<file path="config.mk">
export PLATFORM = asap7
export DESIGN_NAME = lsu_bus
export DESIGN_NICKNAME = d
export VERILOG_FILES = /design/src/rtl/lsu_pkg.sv /design/src/rtl/lsu_align.sv /design/src/rtl/lsu_bus.sv
export SDC_FILE = /design/constraint.sdc
export NUM_CORES = 1
export LEC_CHECK = 0
export ABC_AREA = 1
export BUFFER_PORTS_ARGS = -buffer_cell BUFx2_ASAP7_75t_R
export CAP_MARGIN = 20
export CORE_MARGIN = 2
export CORE_UTILIZATION = 40
export CORNER = BC
export CTS_BUF_LIST = BUFx4_ASAP7_75t_R BUFx8_ASAP7_75t_R BUFx16f_ASAP7_75t_R
export CTS_CLUSTER_DIAMETER = 20
export DETAILED_ROUTE_END_ITERATION = 8
export GPL_TIMING_DRIVEN = 0
export MAX_ROUTING_LAYER = M5
export PLACE_DENSITY = 0.74
export SETUP_SLACK_MARGIN = 2.0
export SYNTH_ARGS = -nofsm -noshare
export SYNTH_HDL_FRONTEND = slang
export SYNTH_HIERARCHICAL = 1
export SYNTH_MINIMUM_KEEP_SIZE = 0
export SYNTH_SLANG_ARGS = --single-unit
</file>
<file path="constraint.sdc">
# times in ps, capacitances in fF
create_clock -name clk_i -period 330 [get_ports clk_i]
set_input_delay 66 -clock clk_i [delete_from_list [all_inputs] [get_ports clk_i]]
set_output_delay 66 -clock clk_i [all_outputs]
set_load 1 [all_outputs]
</file>
<file path="src/rtl/lsu_pkg.sv">
// LSU shared definitions: access-size encodings, FSM states, bus width.
package lsu_pkg;

    localparam int DATA_W = 32;
    localparam int BE_W   = DATA_W / 8;

    typedef enum logic [2:0] {
        SZ_B  = 3'b000,
        SZ_H  = 3'b001,
        SZ_W  = 3'b010,
        SZ_BU = 3'b011,
        SZ_HU = 3'b100
    } size_e;

    typedef enum logic [1:0] {
        S_IDLE = 2'b00,
        S_REQ  = 2'b01,
        S_WAIT = 2'b10,
        S_RESP = 2'b11
    } state_e;

endpackage

</file>
<file path="src/rtl/lsu_align.sv">
// Lane steering for stores, load extraction/extension, access checks.
module lsu_align
    import lsu_pkg::*;
(
    input  logic [3:0]        rw_ctrl,
    input  logic [1:0]        off,
    input  logic [DATA_W-1:0] wdata,
    input  logic [2:0]        ld_size,
    input  logic [1:0]        ld_off,
    input  logic [DATA_W-1:0] rdata,
    output logic [BE_W-1:0]   be,
    output logic [DATA_W-1:0] st_data,
    output logic [DATA_W-1:0] ld_data,
    output logic              misalign,
    output logic              illegal
);

    logic              is_st;
    logic              mis_raw;
    logic [DATA_W-1:0] sh;

    assign is_st = rw_ctrl[3];

    always_comb begin
        be      = '0;
        st_data = wdata;
        mis_raw = 1'b0;
        illegal = 1'b0;
        case (rw_ctrl[2:0])
            SZ_B, SZ_BU: begin
                be      = 4'b0001 << off;
                st_data = {4{wdata[7:0]}};
                illegal = is_st && (rw_ctrl[2:0] == SZ_BU);
            end
            SZ_H, SZ_HU: begin
                be      = 4'b0011 << {off[1], 1'b0};
                st_data = {2{wdata[15:0]}};
                mis_raw = off[0];
                illegal = is_st && (rw_ctrl[2:0] == SZ_HU);
            end
            SZ_W: begin
                be      = 4'b1111;
                mis_raw = (off != 2'b00);
            end
            default: illegal = 1'b1;
        endcase
    end

    // An illegal encoding is reported alone, never as misaligned too.
    assign misalign = mis_raw & ~illegal;

    assign sh = rdata >> {ld_off, 3'b000};

    always_comb begin
        case (ld_size)
            SZ_B:    ld_data = {{24{sh[7]}}, sh[7:0]};
            SZ_BU:   ld_data = {24'b0, sh[7:0]};
            SZ_H:    ld_data = {{16{sh[15]}}, sh[15:0]};
            SZ_HU:   ld_data = {16'b0, sh[15:0]};
            default: ld_data = rdata;
        endcase
    end

endmodule

</file>
<file path="src/rtl/lsu_bus.sv">
// Load/store unit bus master: accepts one core access at a time and
// runs it as a single word-aligned memory transaction.
module lsu_bus
    import lsu_pkg::*;
#(
    parameter int ADDR_W = 12
) (
    input  logic              clk_i,
    input  logic              rstn_i,
    input  logic              req_valid_i,
    output logic              req_ready_o,
    input  logic [3:0]        rw_ctrl_i,
    input  logic [31:0]       addr_i,
    input  logic [DATA_W-1:0] wdata_i,
    output logic              rsp_valid_o,
    output logic [DATA_W-1:0] rdata_o,
    output logic              misalign_o,
    output logic              illegal_o,
    output logic              mem_req_o,
    output logic              mem_we_o,
    output logic [BE_W-1:0]   mem_be_o,
    output logic [ADDR_W-1:0] mem_addr_o,
    output logic [DATA_W-1:0] mem_wdata_o,
    input  logic              mem_gnt_i,
    input  logic              mem_rvalid_i,
    input  logic [DATA_W-1:0] mem_rdata_i
);

    state_e            state;
    logic [2:0]        size_q;
    logic [1:0]        off_q;
    logic [BE_W-1:0]   be_c;
    logic [DATA_W-1:0] st_c;
    logic [DATA_W-1:0] ld_c;
    logic              mis_c;
    logic              ill_c;
    logic [31:0]       word_addr;

    // Upper address bits are dropped; the mask wraps to all ones at 32.
    assign word_addr = addr_i & ((32'h1 << ADDR_W) - 32'h1) & ~32'h3;

    assign req_ready_o = (state == S_IDLE);

    lsu_align u_align (
        .rw_ctrl  (rw_ctrl_i),
        .off      (addr_i[1:0]),
        .wdata    (wdata_i),
        .ld_size  (size_q),
        .ld_off   (off_q),
        .rdata    (mem_rdata_i),
        .be       (be_c),
        .st_data  (st_c),
        .ld_data  (ld_c),
        .misalign (mis_c),
        .illegal  (ill_c)
    );

    always_ff @(posedge clk_i) begin
        if (!rstn_i) begin
            state       <= S_IDLE;
            size_q      <= '0;
            off_q       <= '0;
            rsp_valid_o <= 1'b0;
            rdata_o     <= '0;
            misalign_o  <= 1'b0;
            illegal_o   <= 1'b0;
            mem_req_o   <= 1'b0;
            mem_we_o    <= 1'b0;
            mem_be_o    <= '0;
            mem_addr_o  <= '0;
            mem_wdata_o <= '0;
        end else begin
            unique case (state)
                S_IDLE: begin
                    if (req_valid_i) begin
                        size_q <= rw_ctrl_i[2:0];
                        off_q  <= addr_i[1:0];
                        if (ill_c || mis_c) begin
                            illegal_o   <= ill_c;
                            misalign_o  <= mis_c;
                            rsp_valid_o <= 1'b1;
                            state       <= S_RESP;
                        end else begin
                            mem_req_o   <= 1'b1;
                            mem_we_o    <= rw_ctrl_i[3];
                            mem_be_o    <= be_c;
                            mem_addr_o  <= word_addr[ADDR_W-1:0];
                            mem_wdata_o <= st_c;
                            state       <= S_REQ;
                        end
                    end
                end
                S_REQ: begin
                    if (mem_gnt_i) begin
                        mem_req_o   <= 1'b0;
                        rsp_valid_o <= mem_we_o;
                        state       <= mem_we_o ? S_RESP : S_WAIT;
                    end
                end
                S_WAIT: begin
                    if (mem_rvalid_i) begin
                        rdata_o     <= ld_c;
                        rsp_valid_o <= 1'b1;
                        state       <= S_RESP;
                    end
                end
                S_RESP: begin
                    rsp_valid_o <= 1'b0;
                    misalign_o  <= 1'b0;
                    illegal_o   <= 1'b0;
                    state       <= S_IDLE;
                end
                default: state <= S_IDLE;
            endcase
        end
    end

endmodule

</file>
==> impl_results.md, run 1 <==
- Status: complete, no violations
- Unrepaired setup endpoints after global routing: no
- Number of remaining DRC errors: 0
- Root Driver: BUFx4
- H-Tree Level Count: 3
- Chip width: 18.7 µm
- Clock Latency Late Sink: 50 ps
- Reg2Reg Depth: 10
- Async S/R FF share, synth: 0%
- Hold depth: 3
- DPL Wire Length: 1720 µm
- Synth Area per Inst: 0.122 µm²
- Synth Register Bits: 90
- Antenna-violating nets left: 0
- Final Wtd Congestion: 0.649
- Clock network power share: 18.2%
- Critical path launch point type: primary input
- Fin crit share: 75.7%
- Top layer in use: M5
- Crit. Startpoint: rw_ctrl_i[0]
- Setup violations, final: 0
- Vias per inst: 6.28
- Cells after Synth: 710
- Max Cap Viol: 0
- RR Startpoint: off_q[0]
- Crit path capture type: register
- Global-route wire length before repair: 3080 µm
- Net Sw Power: 634 µW
- Clock Sinks: 90
- Peak VDD IR: 4.12 mV
- Via count: 6283
- Synth top area cells: DFFHQNx1 30%, OAI21x1 18%, AOI21x1 13%
- Pin count of the biggest net entering global routing: 18
- Hold path start: addr_i[9]
- Syn-to-layout area delta: 20.1%
- Starting Density: 41.4%
- Die area: 350 µm²
- Critical path class: in -> reg
- Int Power: 893 µW
- WL final: 2020 µm
- Vias in the first global route: 5986
- WL M2: 735 µm
- Final setup skew: 2.84 ps
- Leakage: 60.4 nW
- Global-route usage over all layers: 9.18%
- Worst EP required: 370 ps
- Core Rows: 53
- Clock transition at path regs: 23 ps
- Share of layout cells above drive strength 1: 31.0%
- Slew at the pin closest to its max-slew limit: 86.0 ps
- Seq/Total Area, Yosys: 30.3%
- CORE AREA: 209 µm²
- Synth area leader: DFFHQNx1
- Nets: 994
- Port-buffer cells: 167
- Most used DFF post-synth: DFFHQNx1
- Switching share of power: 41.5%
- Crit path DAT: 290 ps
- Mapped cell area: 86.6 µm²
- Final instance area: 104 µm²
- Tmin final: 250 ps
- DRT Pass-1 Iters: 3
- Placed Area: 102 µm²
- Routed wire per std cell: 2.02 µm
- Share of Yosys cell area claimed by the top area cell type: 30.3%
- Final hold vios: 0
- CTS tree: done
- Post-CTS setup buffers: 0
- Fillers: 1147
- M3 wire len: 849 µm
- Synthesis Warnings: 33
- Critical R2R Capture: rdata_o[27]
- Die height: 18.7 µm
- CTS Buf Count: 9
- GRT overflow: 0
- FF-to-FF setup slack: 124 ps
- Normalized max-slew margin: 73.1%
- # diodes: 0
- Slew Limit Fails: 0
- CTS Buffer Depth: 2
- Worst Hold End: mem_addr_o[9]
- # hold bufs at CTS: 0
- HP Class: in -> reg
- Crit Path Max Fanout: 10
- # IOs: 191
- Max Clk Rate: 4.00 GHz
- Setup TNS: 0 ps
- WL M4: 210 µm
- Cts repair resizes: 0
- Unique masters post-synth: 24
- Part of the power in registers: 36.2%
- Combinational Power Share: 45.7%
- First DRT Iteration DRCs: 130
- PD cells: 14700 mW/mm²
[cell usage after synthesis, types with 2 or more instances]
cell / number
BUFx3: 11
OA21x2: 11
BUFx2: 26
NAND3x1: 37
NAND3x2: 4
AND3x1: 18
INVx2: 3
INVx1: 117
AND2x2: 14
DFFHQNx1: 90
BUFx4f: 3
AOI21x1: 98
OAI21x1: 135
AO21x1: 12
NOR2x2: 2
NAND2x2: 3
BUFx6f: 12
NAND2x1: 77
BUFx5: 2
NOR2x1: 31
[through the flow]
stage / power, mW / utilization [%] / setup slack, ps / cells / hold slack, ps
2_1_floorplan: 1.12 / - / 66.0 / 711 / 35.1
3_3_place_gp: 1.27 / 48.7 / 28.6 / 984 / 35.9
3_5_place_dp: 1.27 / 48.7 / 28.7 / 984 / 36.2
4_1_cts: 1.54 / 49.7 / 84.9 / 1000 / 24.5
5_1_grt: 1.58 / 49.7 / 73.4 / 1000 / 23.9
6_report: 1.53 / 49.7 / 80.1 / 1000 / 26.3
[area by class of cell]
type | instances | area, µm² | area share (%)
repair buffers | 167 | 12.2 | 11.7
clock inverters | 6 | 0.875 | 0.841
tie cells | 2 | 0.0875 | 0.0841
plain buffers | 55 | 5.29 | 5.09
inverters | 121 | 5.41 | 5.20
well taps | 106 | 3.09 | 2.97
multi-input cells | 443 | 49.6 | 47.7
flip-flops and latches | 90 | 26.2 | 25.2
clock buffers | 10 | 1.24 | 1.19
[cell families after synthesis]
logic type      after synthesis  share of synthesized area, %
compound gates              256                          33.9
simple gates                187                          23.4
buf+inv                     176                          12.4
flops                        90                          30.3
other cells                   1                        0.0505
[power by group through the flow]
stage	Combinational (mW)	Sequential (mW)	Clock, mW
finish	0.697	0.552	0.278
global route	0.733	0.556	0.295
CTS	0.704	0.553	0.282
detailed placement	0.703	0.570	0
global placement	0.700	0.570	0
floorplan	0.556	0.566	0
[state kept, by name (all words and copies together) (netlist names)]
register / cells
state: 2
mem_addr_o: 10
size_q: 3
rsp_valid_o: 1
mem_be_o: 4
misalign_o: 1
illegal_o: 1
mem_wdata_o: 32
mem_we_o: 1
mem_req_o: 1
rdata_o: 32
off_q: 2
[worst max-delay path, stage by stage]
cell and delay (ps):
BUFx2 13, INVx1 13, NOR2x1 18, NAND2x1 9, NAND2x1 12, BUFx3 25
AOI21x1 11, NOR2x1 14, NOR2x1 21, NAND2x2 20, BUFx6f 19, BUFx6f 19
OAI21x1 10, AOI21x1 10
[how the worst max path moves through the flow]
stage,endpoint,slack [ps],cells after the start
2_1_floorplan,mem_wdata_o[22],66,13
3_3_place_gp,mem_wdata_o[29],29,14
3_5_place_dp,mem_wdata_o[22],29,14
4_1_cts,mem_be_o[0],85,14
5_1_grt,mem_be_o[0],73,14
6_report,mem_wdata_o[23],80,14
[per-layer routing]
| layer | GRT usage, % | up-vias |
|---|---|---|
| M7 | - | - |
| M6 | - | 0 |
| M5 | 4.59 | 0 |
| M4 | 3.83 | 138 |
| M3 | 12.2 | 292 |
| M2 | 14.4 | 3228 |
| M1 | - | 2625 |
[layout by cell type (no fill, tap or decap), drive strengths merged]
master / instances
NAND3: 41
AND2: 14
AOI21: 98
BUF: 232
NOR2: 33
NAND2: 80
TIELO: 2
CKINVDC: 1
INV: 126
OAI21: 135
AO21: 12
DFFHQN: 90
AND3: 19
OA21: 11
(Power assumes the default switching activity.)
==> run 2, diff against run 1 <==
==> constraint.sdc (replaced) <==
# times in ps, capacitances in fF
create_clock -name clk_i -period 230 [get_ports clk_i]
set_input_delay 46 -clock clk_i [delete_from_list [all_inputs] [get_ports clk_i]]
set_output_delay 46 -clock clk_i [all_outputs]
set_load 1 [all_outputs]
==> run 2 against run 1 <==
Sequential power increased by 44%. Critical path depth shrank 1. Clock power grew 45%. Combinational power is 45% higher. Non-clock buffer count did not move. Critical endpoint is now mem_be_o[0]. Total power grew 44%. Critical path type unchanged. Highest routed layer unchanged. Count of clock-buffer cells in the layout is 2 higher.
==> impl_results.md, run 2 (synthesized netlist as in run 1, its figures left out) <==
- Status: complete, no violations (unchanged)
- FF-to-FF setup slack: 25 ps (was 124 ps)
- Critical path launch point type: primary input (unchanged)
- Vias in the first global route: 5967 (was 5986)
- Reg2Reg Depth: 9 (was 10)
- Antenna-violating nets left: 0 (unchanged)
- DRT Pass-1 Iters: 4 (was 3)
- Placed Area: 102 µm² (about the same)
- Die height: 18.7 µm (unchanged)
- CORE AREA: 209 µm² (unchanged)
- Clock Latency Late Sink: 49 ps (was 50 ps)
- Peak VDD IR: 5.40 mV (was 4.12 mV)
- Final Wtd Congestion: 0.640 (was 0.649)
- Core Rows: 53 (unchanged)
- Critical R2R Capture: rdata_o[4] (was rdata_o[27])
- Chip width: 18.7 µm (unchanged)
- CTS tree: done (unchanged)
- Syn-to-layout area delta: 20.6% (was 20.1%)
- Nets: 994 (unchanged)
- Final hold vios: 0 (unchanged)
- Crit path capture type: register (unchanged)
- Pin count of the biggest net entering global routing: 16 (was 18)
- Die area: 350 µm² (unchanged)
- Clock transition at path regs: 22 ps (was 23 ps)
- Most frequent cells in the layout: 193 x BUFx2, 135 x OAI21x1, 116 x INVx1, 98 x AOI21x1, 90 x DFFHQNx1 (was 193 x BUFx2, 135 x OAI21x1, 117 x INVx1, 98 x AOI21x1, 90 x DFFHQNx1)
- H-Tree Level Count: 3 (unchanged)
- Unrepaired setup endpoints after global routing: no (unchanged)
- Starting Density: 41.4% (unchanged)
- Pwr Total: 2.20 mW (was 1.53 mW)
- Post-CTS setup buffers: 0 (unchanged)
- DPL Wire Length: 1730 µm (was 1720 µm)
- Share of layout cells above drive strength 1: 31.3% (was 31.0%)
- Inst Count DP: 984 (unchanged)
- WL final: 2020 µm (about the same)
- Crit. Startpoint: rw_ctrl_i[1] (was rw_ctrl_i[0])
- Clock Sinks: 90 (unchanged)
- CTS Buffer Depth: 2 (unchanged)
- Dpl ws: -40.0 ps (was 28.7 ps)
- Critical path class: in -> reg (unchanged)
- HP Class: in -> reg (unchanged)
- Final instance area: 104 µm² (about the same)
- Normalized max-slew margin: 73.2% (was 73.1%)
- Root Driver: BUFx4 (unchanged)
- Number of remaining DRC errors: 0 (unchanged)
- Crit path DAT: 255 ps (was 290 ps)
- Tmin final: 217 ps
- Max Clk Rate: 4.62 GHz
- Global-route usage over all layers: 9.17% (was 9.18%)
- Setup TNS: 0 ps (unchanged)
- Slew at the pin closest to its max-slew limit: 85.9 ps (was 86.0 ps)
- Largest regs: mem_wdata_o: 32 flops, rdata_o: 32 flops, mem_addr_o: 10 flops (unchanged)
- Setup violations, final: 0 (unchanged)
- Final worst setup slack: 13.4 ps (was 80.1 ps)
- Global-route wire length before repair: 3080 µm (about the same)
- Final setup skew: 3.66 ps (was 2.84 ps)
- Via count: 6258 (was 6283)
- Leakage: 60.9 nW (was 60.4 nW)
- Port-buffer cells: 167 (unchanged)
- GRT overflow: 0 (unchanged)
- Final core occ: 49.9% (was 49.7%)
- RR Startpoint: off_q[1] (was off_q[0])
- # hold bufs at CTS: 0 (unchanged)
- Final hold slack: 7.58 ps (was 26.3 ps)
- Fin crit share: 94.2%
- Most common cell after layout, fill and taps aside: BUFx2 (unchanged)
- Max Cap Viol: 0 (unchanged)
- Worst EP required: 269 ps (was 370 ps)
- Fillers: 1147 (unchanged)
- End point of the critical path: mem_be_o[0] (was mem_wdata_o[23])
- Routed wire per std cell: 2.02 µm (about the same)
- Final Non-Filler Cells: 1000 (unchanged)
- Crit Path Max Fanout: 10 (unchanged)
- # diodes: 0 (unchanged)
- Vias per inst: 6.26 (was 6.28)
- CTS Buf Count: 9 (unchanged)
- First DRT Iteration DRCs: 84 (was 130)
- Cts repair resizes: 0 (unchanged)
- Slew Limit Fails: 0 (unchanged)
- # IOs: 191 (unchanged)
- PD cells: 21100 mW/mm² (was 14700 mW/mm²)
-- run 2: worst max-delay path, cell delays in order --
cell,delay (ps)
BUFx2,18
NOR2x1,18
NAND2x1,12
NAND2x1,15
BUFx6f,20
AOI21x1,11
NOR2x1,13
NOR2x1,21
NAND2x2,18
BUFx6f,21
BUFx12f,17
OAI21x1,9
AOI21x1,10
-- run 2: how the worst min path moves through the flow --
stage | from | end | slack (ps) | cells past startpoint
global placement | mem_addr_o[5] | mem_addr_o[5] | 36 | 1
CTS | addr_i[10] | mem_addr_o[10] | 6 | 3
floorplan | mem_be_o[0] | mem_be_o[0] | 35 | 1
detailed placement | rdata_o[6] | rdata_o[6] | 36 | 1
global route | addr_i[7] | mem_addr_o[7] | 5 | 3
finish | addr_i[8] | mem_addr_o[8] | 8 | 3
-- run 2: per-layer routing --
layer	up-vias	wire length (µm)	track usage, %	share of wire [%]
M1	2624	-	-	-
M2	3215	744	14.5	37
M3	286	880	12.7	44
M4	133	184	3.30	9.1
M5	0	213	4.47	11
M6	0	0	-	0
M7	-	0	-	0
-- run 2: cell type report --
| type | instances | area, µm² | share of cell area (%) |
|---|---|---|---|
| inverter | 121 | 5.45 | 5.22 |
| tap | 106 | 3.09 | 2.96 |
| clock inverter | 4 | 0.554 | 0.531 |
| clock buffer | 12 | 1.59 | 1.52 |
| multi-input combinational | 443 | 49.7 | 47.6 |
| buffer | 55 | 5.50 | 5.26 |
| timing repair buffer | 167 | 12.2 | 11.7 |
| tie | 2 | 0.0875 | 0.0838 |
| sequential | 90 | 26.2 | 25.1 |
-- run 2: report_power, final --
group,internal [mW],switching (mW)
Clock,0.183,0.219
Sequential,0.734,0.0585
Combinational,0.393,0.612
==> run 3, diff against run 2 <==
==> constraint.sdc (replaced) <==
# times in ps, capacitances in fF
create_clock -name clk_i -period 204 [get_ports clk_i]
set_input_delay 40.8 -clock clk_i [delete_from_list [all_inputs] [get_ports clk_i]]
set_output_delay 40.8 -clock clk_i [all_outputs]
set_load 1 [all_outputs]
==> run 3 against run 2 <==
Sequential share of layout area fell by 0.38 points. Via count rose by 2.4%. Hold slack got worse by 5.0 ps. Flip-flop and latch count did not move. Routed wire length rose by 1.5%. Design area rose by 1.5%. Worst setup slack got worse by 5.1 ps. Utilization rose by 0.77 points. Critical path type is now reg -> reg. Cell count rose by 2.0%. Sequential power rose by 13%. Global-route usage barely moved. Highest routed layer unchanged. Non-clock buffer count rose by 21.
==> impl_results.md, run 3 (synthesized netlist as in run 1, its figures left out) <==
- Status: complete, no violations (unchanged)
- Worst EP required: 244 ps (was 269 ps)
- Core Rows: 53 (unchanged)
- Clock transition at path regs: 22 ps (about the same)
- Final setup skew: 3.31 ps (was 3.66 ps)
- Multi-input gate area: 49.9 µm² (was 49.7 µm²)
- Clock Sinks: 90 (unchanged)
- Global-route usage over all layers: 9.15% (was 9.17%)
- Pin count of the biggest net entering global routing: 15 (was 16)
- Largest regs: mem_wdata_o: 32 flops, rdata_o: 32 flops, mem_addr_o: 10 flops (unchanged)
- Most frequent cells in the layout: 187 x BUFx2, 135 x OAI21x1, 116 x INVx1, 98 x AOI21x1, 90 x DFFHQNx1 (was 193 x BUFx2, 135 x OAI21x1, 116 x INVx1, 98 x AOI21x1, 90 x DFFHQNx1)
- Dpl ws: -67.5 ps (was -40.0 ps)
- Nets: 1015 (was 994)
- Number of remaining DRC errors: 0 (unchanged)
- DPL Wire Length: 1720 µm (was 1730 µm)
- H-Tree Level Count: 3 (unchanged)
- # diodes: 0 (unchanged)
- CORE AREA: 209 µm² (unchanged)
- Leakage: 63.0 nW (was 60.9 nW)
- WL M4: 195 µm (was 184 µm)
- Final Wtd Congestion: 0.633 (was 0.640)
- Final worst setup slack: 8.28 ps (was 13.4 ps)
- Fin crit share: 95.9%
- CTS Buf Count: 9 (unchanged)
- Unrepaired setup endpoints after global routing: yes (was no)
- Max Cap Viol: 0 (unchanged)
- # IOs: 191 (unchanged)
- Root Driver: BUFx4 (unchanged)
- Vias in the first global route: 5996 (was 5967)
- Pwr Total: 2.44 mW (was 2.20 mW)
- Die area: 350 µm² (unchanged)
- Final instance area: 106 µm² (was 104 µm²)
- FF-to-FF setup slack: 8 ps (was 25 ps)
- Reg2Reg Depth: 10 (was 9)
- Slew at the pin closest to its max-slew limit: 71.7 ps (was 85.9 ps)
- Setup violations, final: 0 (unchanged)
- Peak VDD IR: 5.92 mV (was 5.40 mV)
- Syn-to-layout area delta: 22.4% (was 20.6%)
- RR Startpoint: off_q[0] (was off_q[1])
- Crit Path Max Fanout: 10 (unchanged)
- Share of layout cells above drive strength 1: 33.2% (was 31.3%)
- Clock Latency Late Sink: 49 ps (about the same)
- Reg area: 26.2 µm² (unchanged)
- CTS Buffer Depth: 2 (unchanged)
- First DRT Iteration DRCs: 57 (was 84)
- Starting Density: 41.4% (unchanged)
- Die height: 18.7 µm (unchanged)
- Port-buffer cells: 167 (unchanged)
- Via count: 6408 (was 6258)
- Critical path class: reg -> reg (was in -> reg)
- WL final: 2050 µm (was 2020 µm)
- CTS tree: done (unchanged)
- HP Class: in -> reg (unchanged)
- WL M2: 752 µm (was 744 µm)
- Final hold vios: 0 (unchanged)
- Routed wire per std cell: 2.01 µm (was 2.02 µm)
- Hold depth: 3 (unchanged)
- Hold path start: addr_i[8] (unchanged)
- Critical R2R Capture: rdata_o[24] (was rdata_o[4])
- M3 wire len: 901 µm (was 880 µm)
- GRT overflow: 0 (unchanged)
- Max Clk Rate: 5.11 GHz
- Tmin final: 196 ps
- Critical path launch point type: register (was primary input)
- Most common cell after layout, fill and taps aside: BUFx2 (unchanged)
- Vias per inst: 6.28 (was 6.26)
- DRT Pass-1 Iters: 3 (was 4)
- PD cells: 23000 mW/mm² (was 21100 mW/mm²)
- Crit path capture type: register (unchanged)
- Placed Area: 103 µm² (was 102 µm²)
- Fillers: 1141 (was 1147)
- Worst Hold End: mem_addr_o[8] (unchanged)
- Antenna-violating nets left: 0 (unchanged)
- Chip width: 18.7 µm (unchanged)
- Crit path DAT: 236 ps (was 255 ps)
- Slew Limit Fails: 0 (unchanged)
- Normalized max-slew margin: 77.6% (was 73.2%)
- Global-route wire length before repair: 3090 µm (was 3080 µm)
==> run 3: cell types whose count changed in the layout (fill, tap and decap cells not counted), moves of 2 or more <==
| cell | change |
|---|---|
| INVx3 | +2 |
| NOR2x1 | -2 |
| BUFx4f | +3 |
| BUFx3 | +23 |
| NOR2x2 | +2 |
| BUFx2 | -6 |
| BUFx8 | -2 |
==> run 3: final cells by class <==
type,instances,share of cell area (%)
multi-input cells,443,47.1
flip-flops and latches,90,24.7
repair buffers,189,13.3
plain buffers,54,5.29
inverters,121,5.24
well taps,106,2.91
clock buffers,10,0.962
clock inverters,5,0.357
tie cells,2,0.0825
==> run 3: metal layers <==
metal | up-vias | GRT usage, % | part of all wire (%)
M7 | - | - | 0
M6 | 0 | - | 0
M5 | 0 | 4.23 | 9.9
M4 | 140 | 3.32 | 9.5
M3 | 296 | 12.5 | 44
M2 | 3307 | 14.7 | 37
M1 | 2665 | - | -
==> run 3: worst max-delay path by stage <==
stage                     cells past startpoint         start         endpoint  slack (ps)
after floorplan                              13  rw_ctrl_i[0]  mem_wdata_o[22]         -18
after global placement                       14  rw_ctrl_i[0]  mem_wdata_o[30]         -68
after detailed placement                     14  rw_ctrl_i[0]  mem_wdata_o[28]         -68
after CTS                                    10      off_q[0]      rdata_o[24]           3
after global routing                         10      off_q[0]      rdata_o[14]        -0.3
final                                        10      off_q[0]      rdata_o[24]           8
==> run 3: report_power, final <==
part	internal [mW]	switching, mW	total, mW
clock network	0.131	0.238	0.369
registers	0.828	0.0654	0.893
logic	0.475	0.702	1.18
total	1.43	1.01	2.44
==> run 3: worst max-delay path: stages (launching register included) <==
cell and delay [ps]:
DFFHQNx1 38, INVx1 10, BUFx6f 17, INVx6 10, NAND2x1 8, AOI21x1 14
OAI21x1 20, BUFx4f 29, NAND3x1 15, OAI21x1 10, AOI21x1 11
==> run 3: timing repair <==
action,in CTS,in global routing
endpoints found under the setup margin,51,65
setup buffers,2,16
endpoints found under the hold margin,0,3
gates cloned,0,1
gates resized for setup,2,9
pin swaps,1,2
hold buffers,0,3
==> run 3: metrics by stage <==
| stage | std cells | setup TNS, ps | utilization [%] | hold slack, ps |
|---|---|---|---|---|
| 4_1_cts | 1000 | 0 | 49.7 | 0.880 |
| 5_1_grt | 1020 | -0.309 | 50.6 | 0.209 |
| 6_report | 1020 | 0 | 50.6 | 2.58 |
| 2_1_floorplan | 711 | -682 | - | 35.1 |
| 3_3_place_gp | 984 | -3169 | 49.0 | 35.8 |
| 3_5_place_dp | 984 | -3186 | 49.0 | 36.1 |
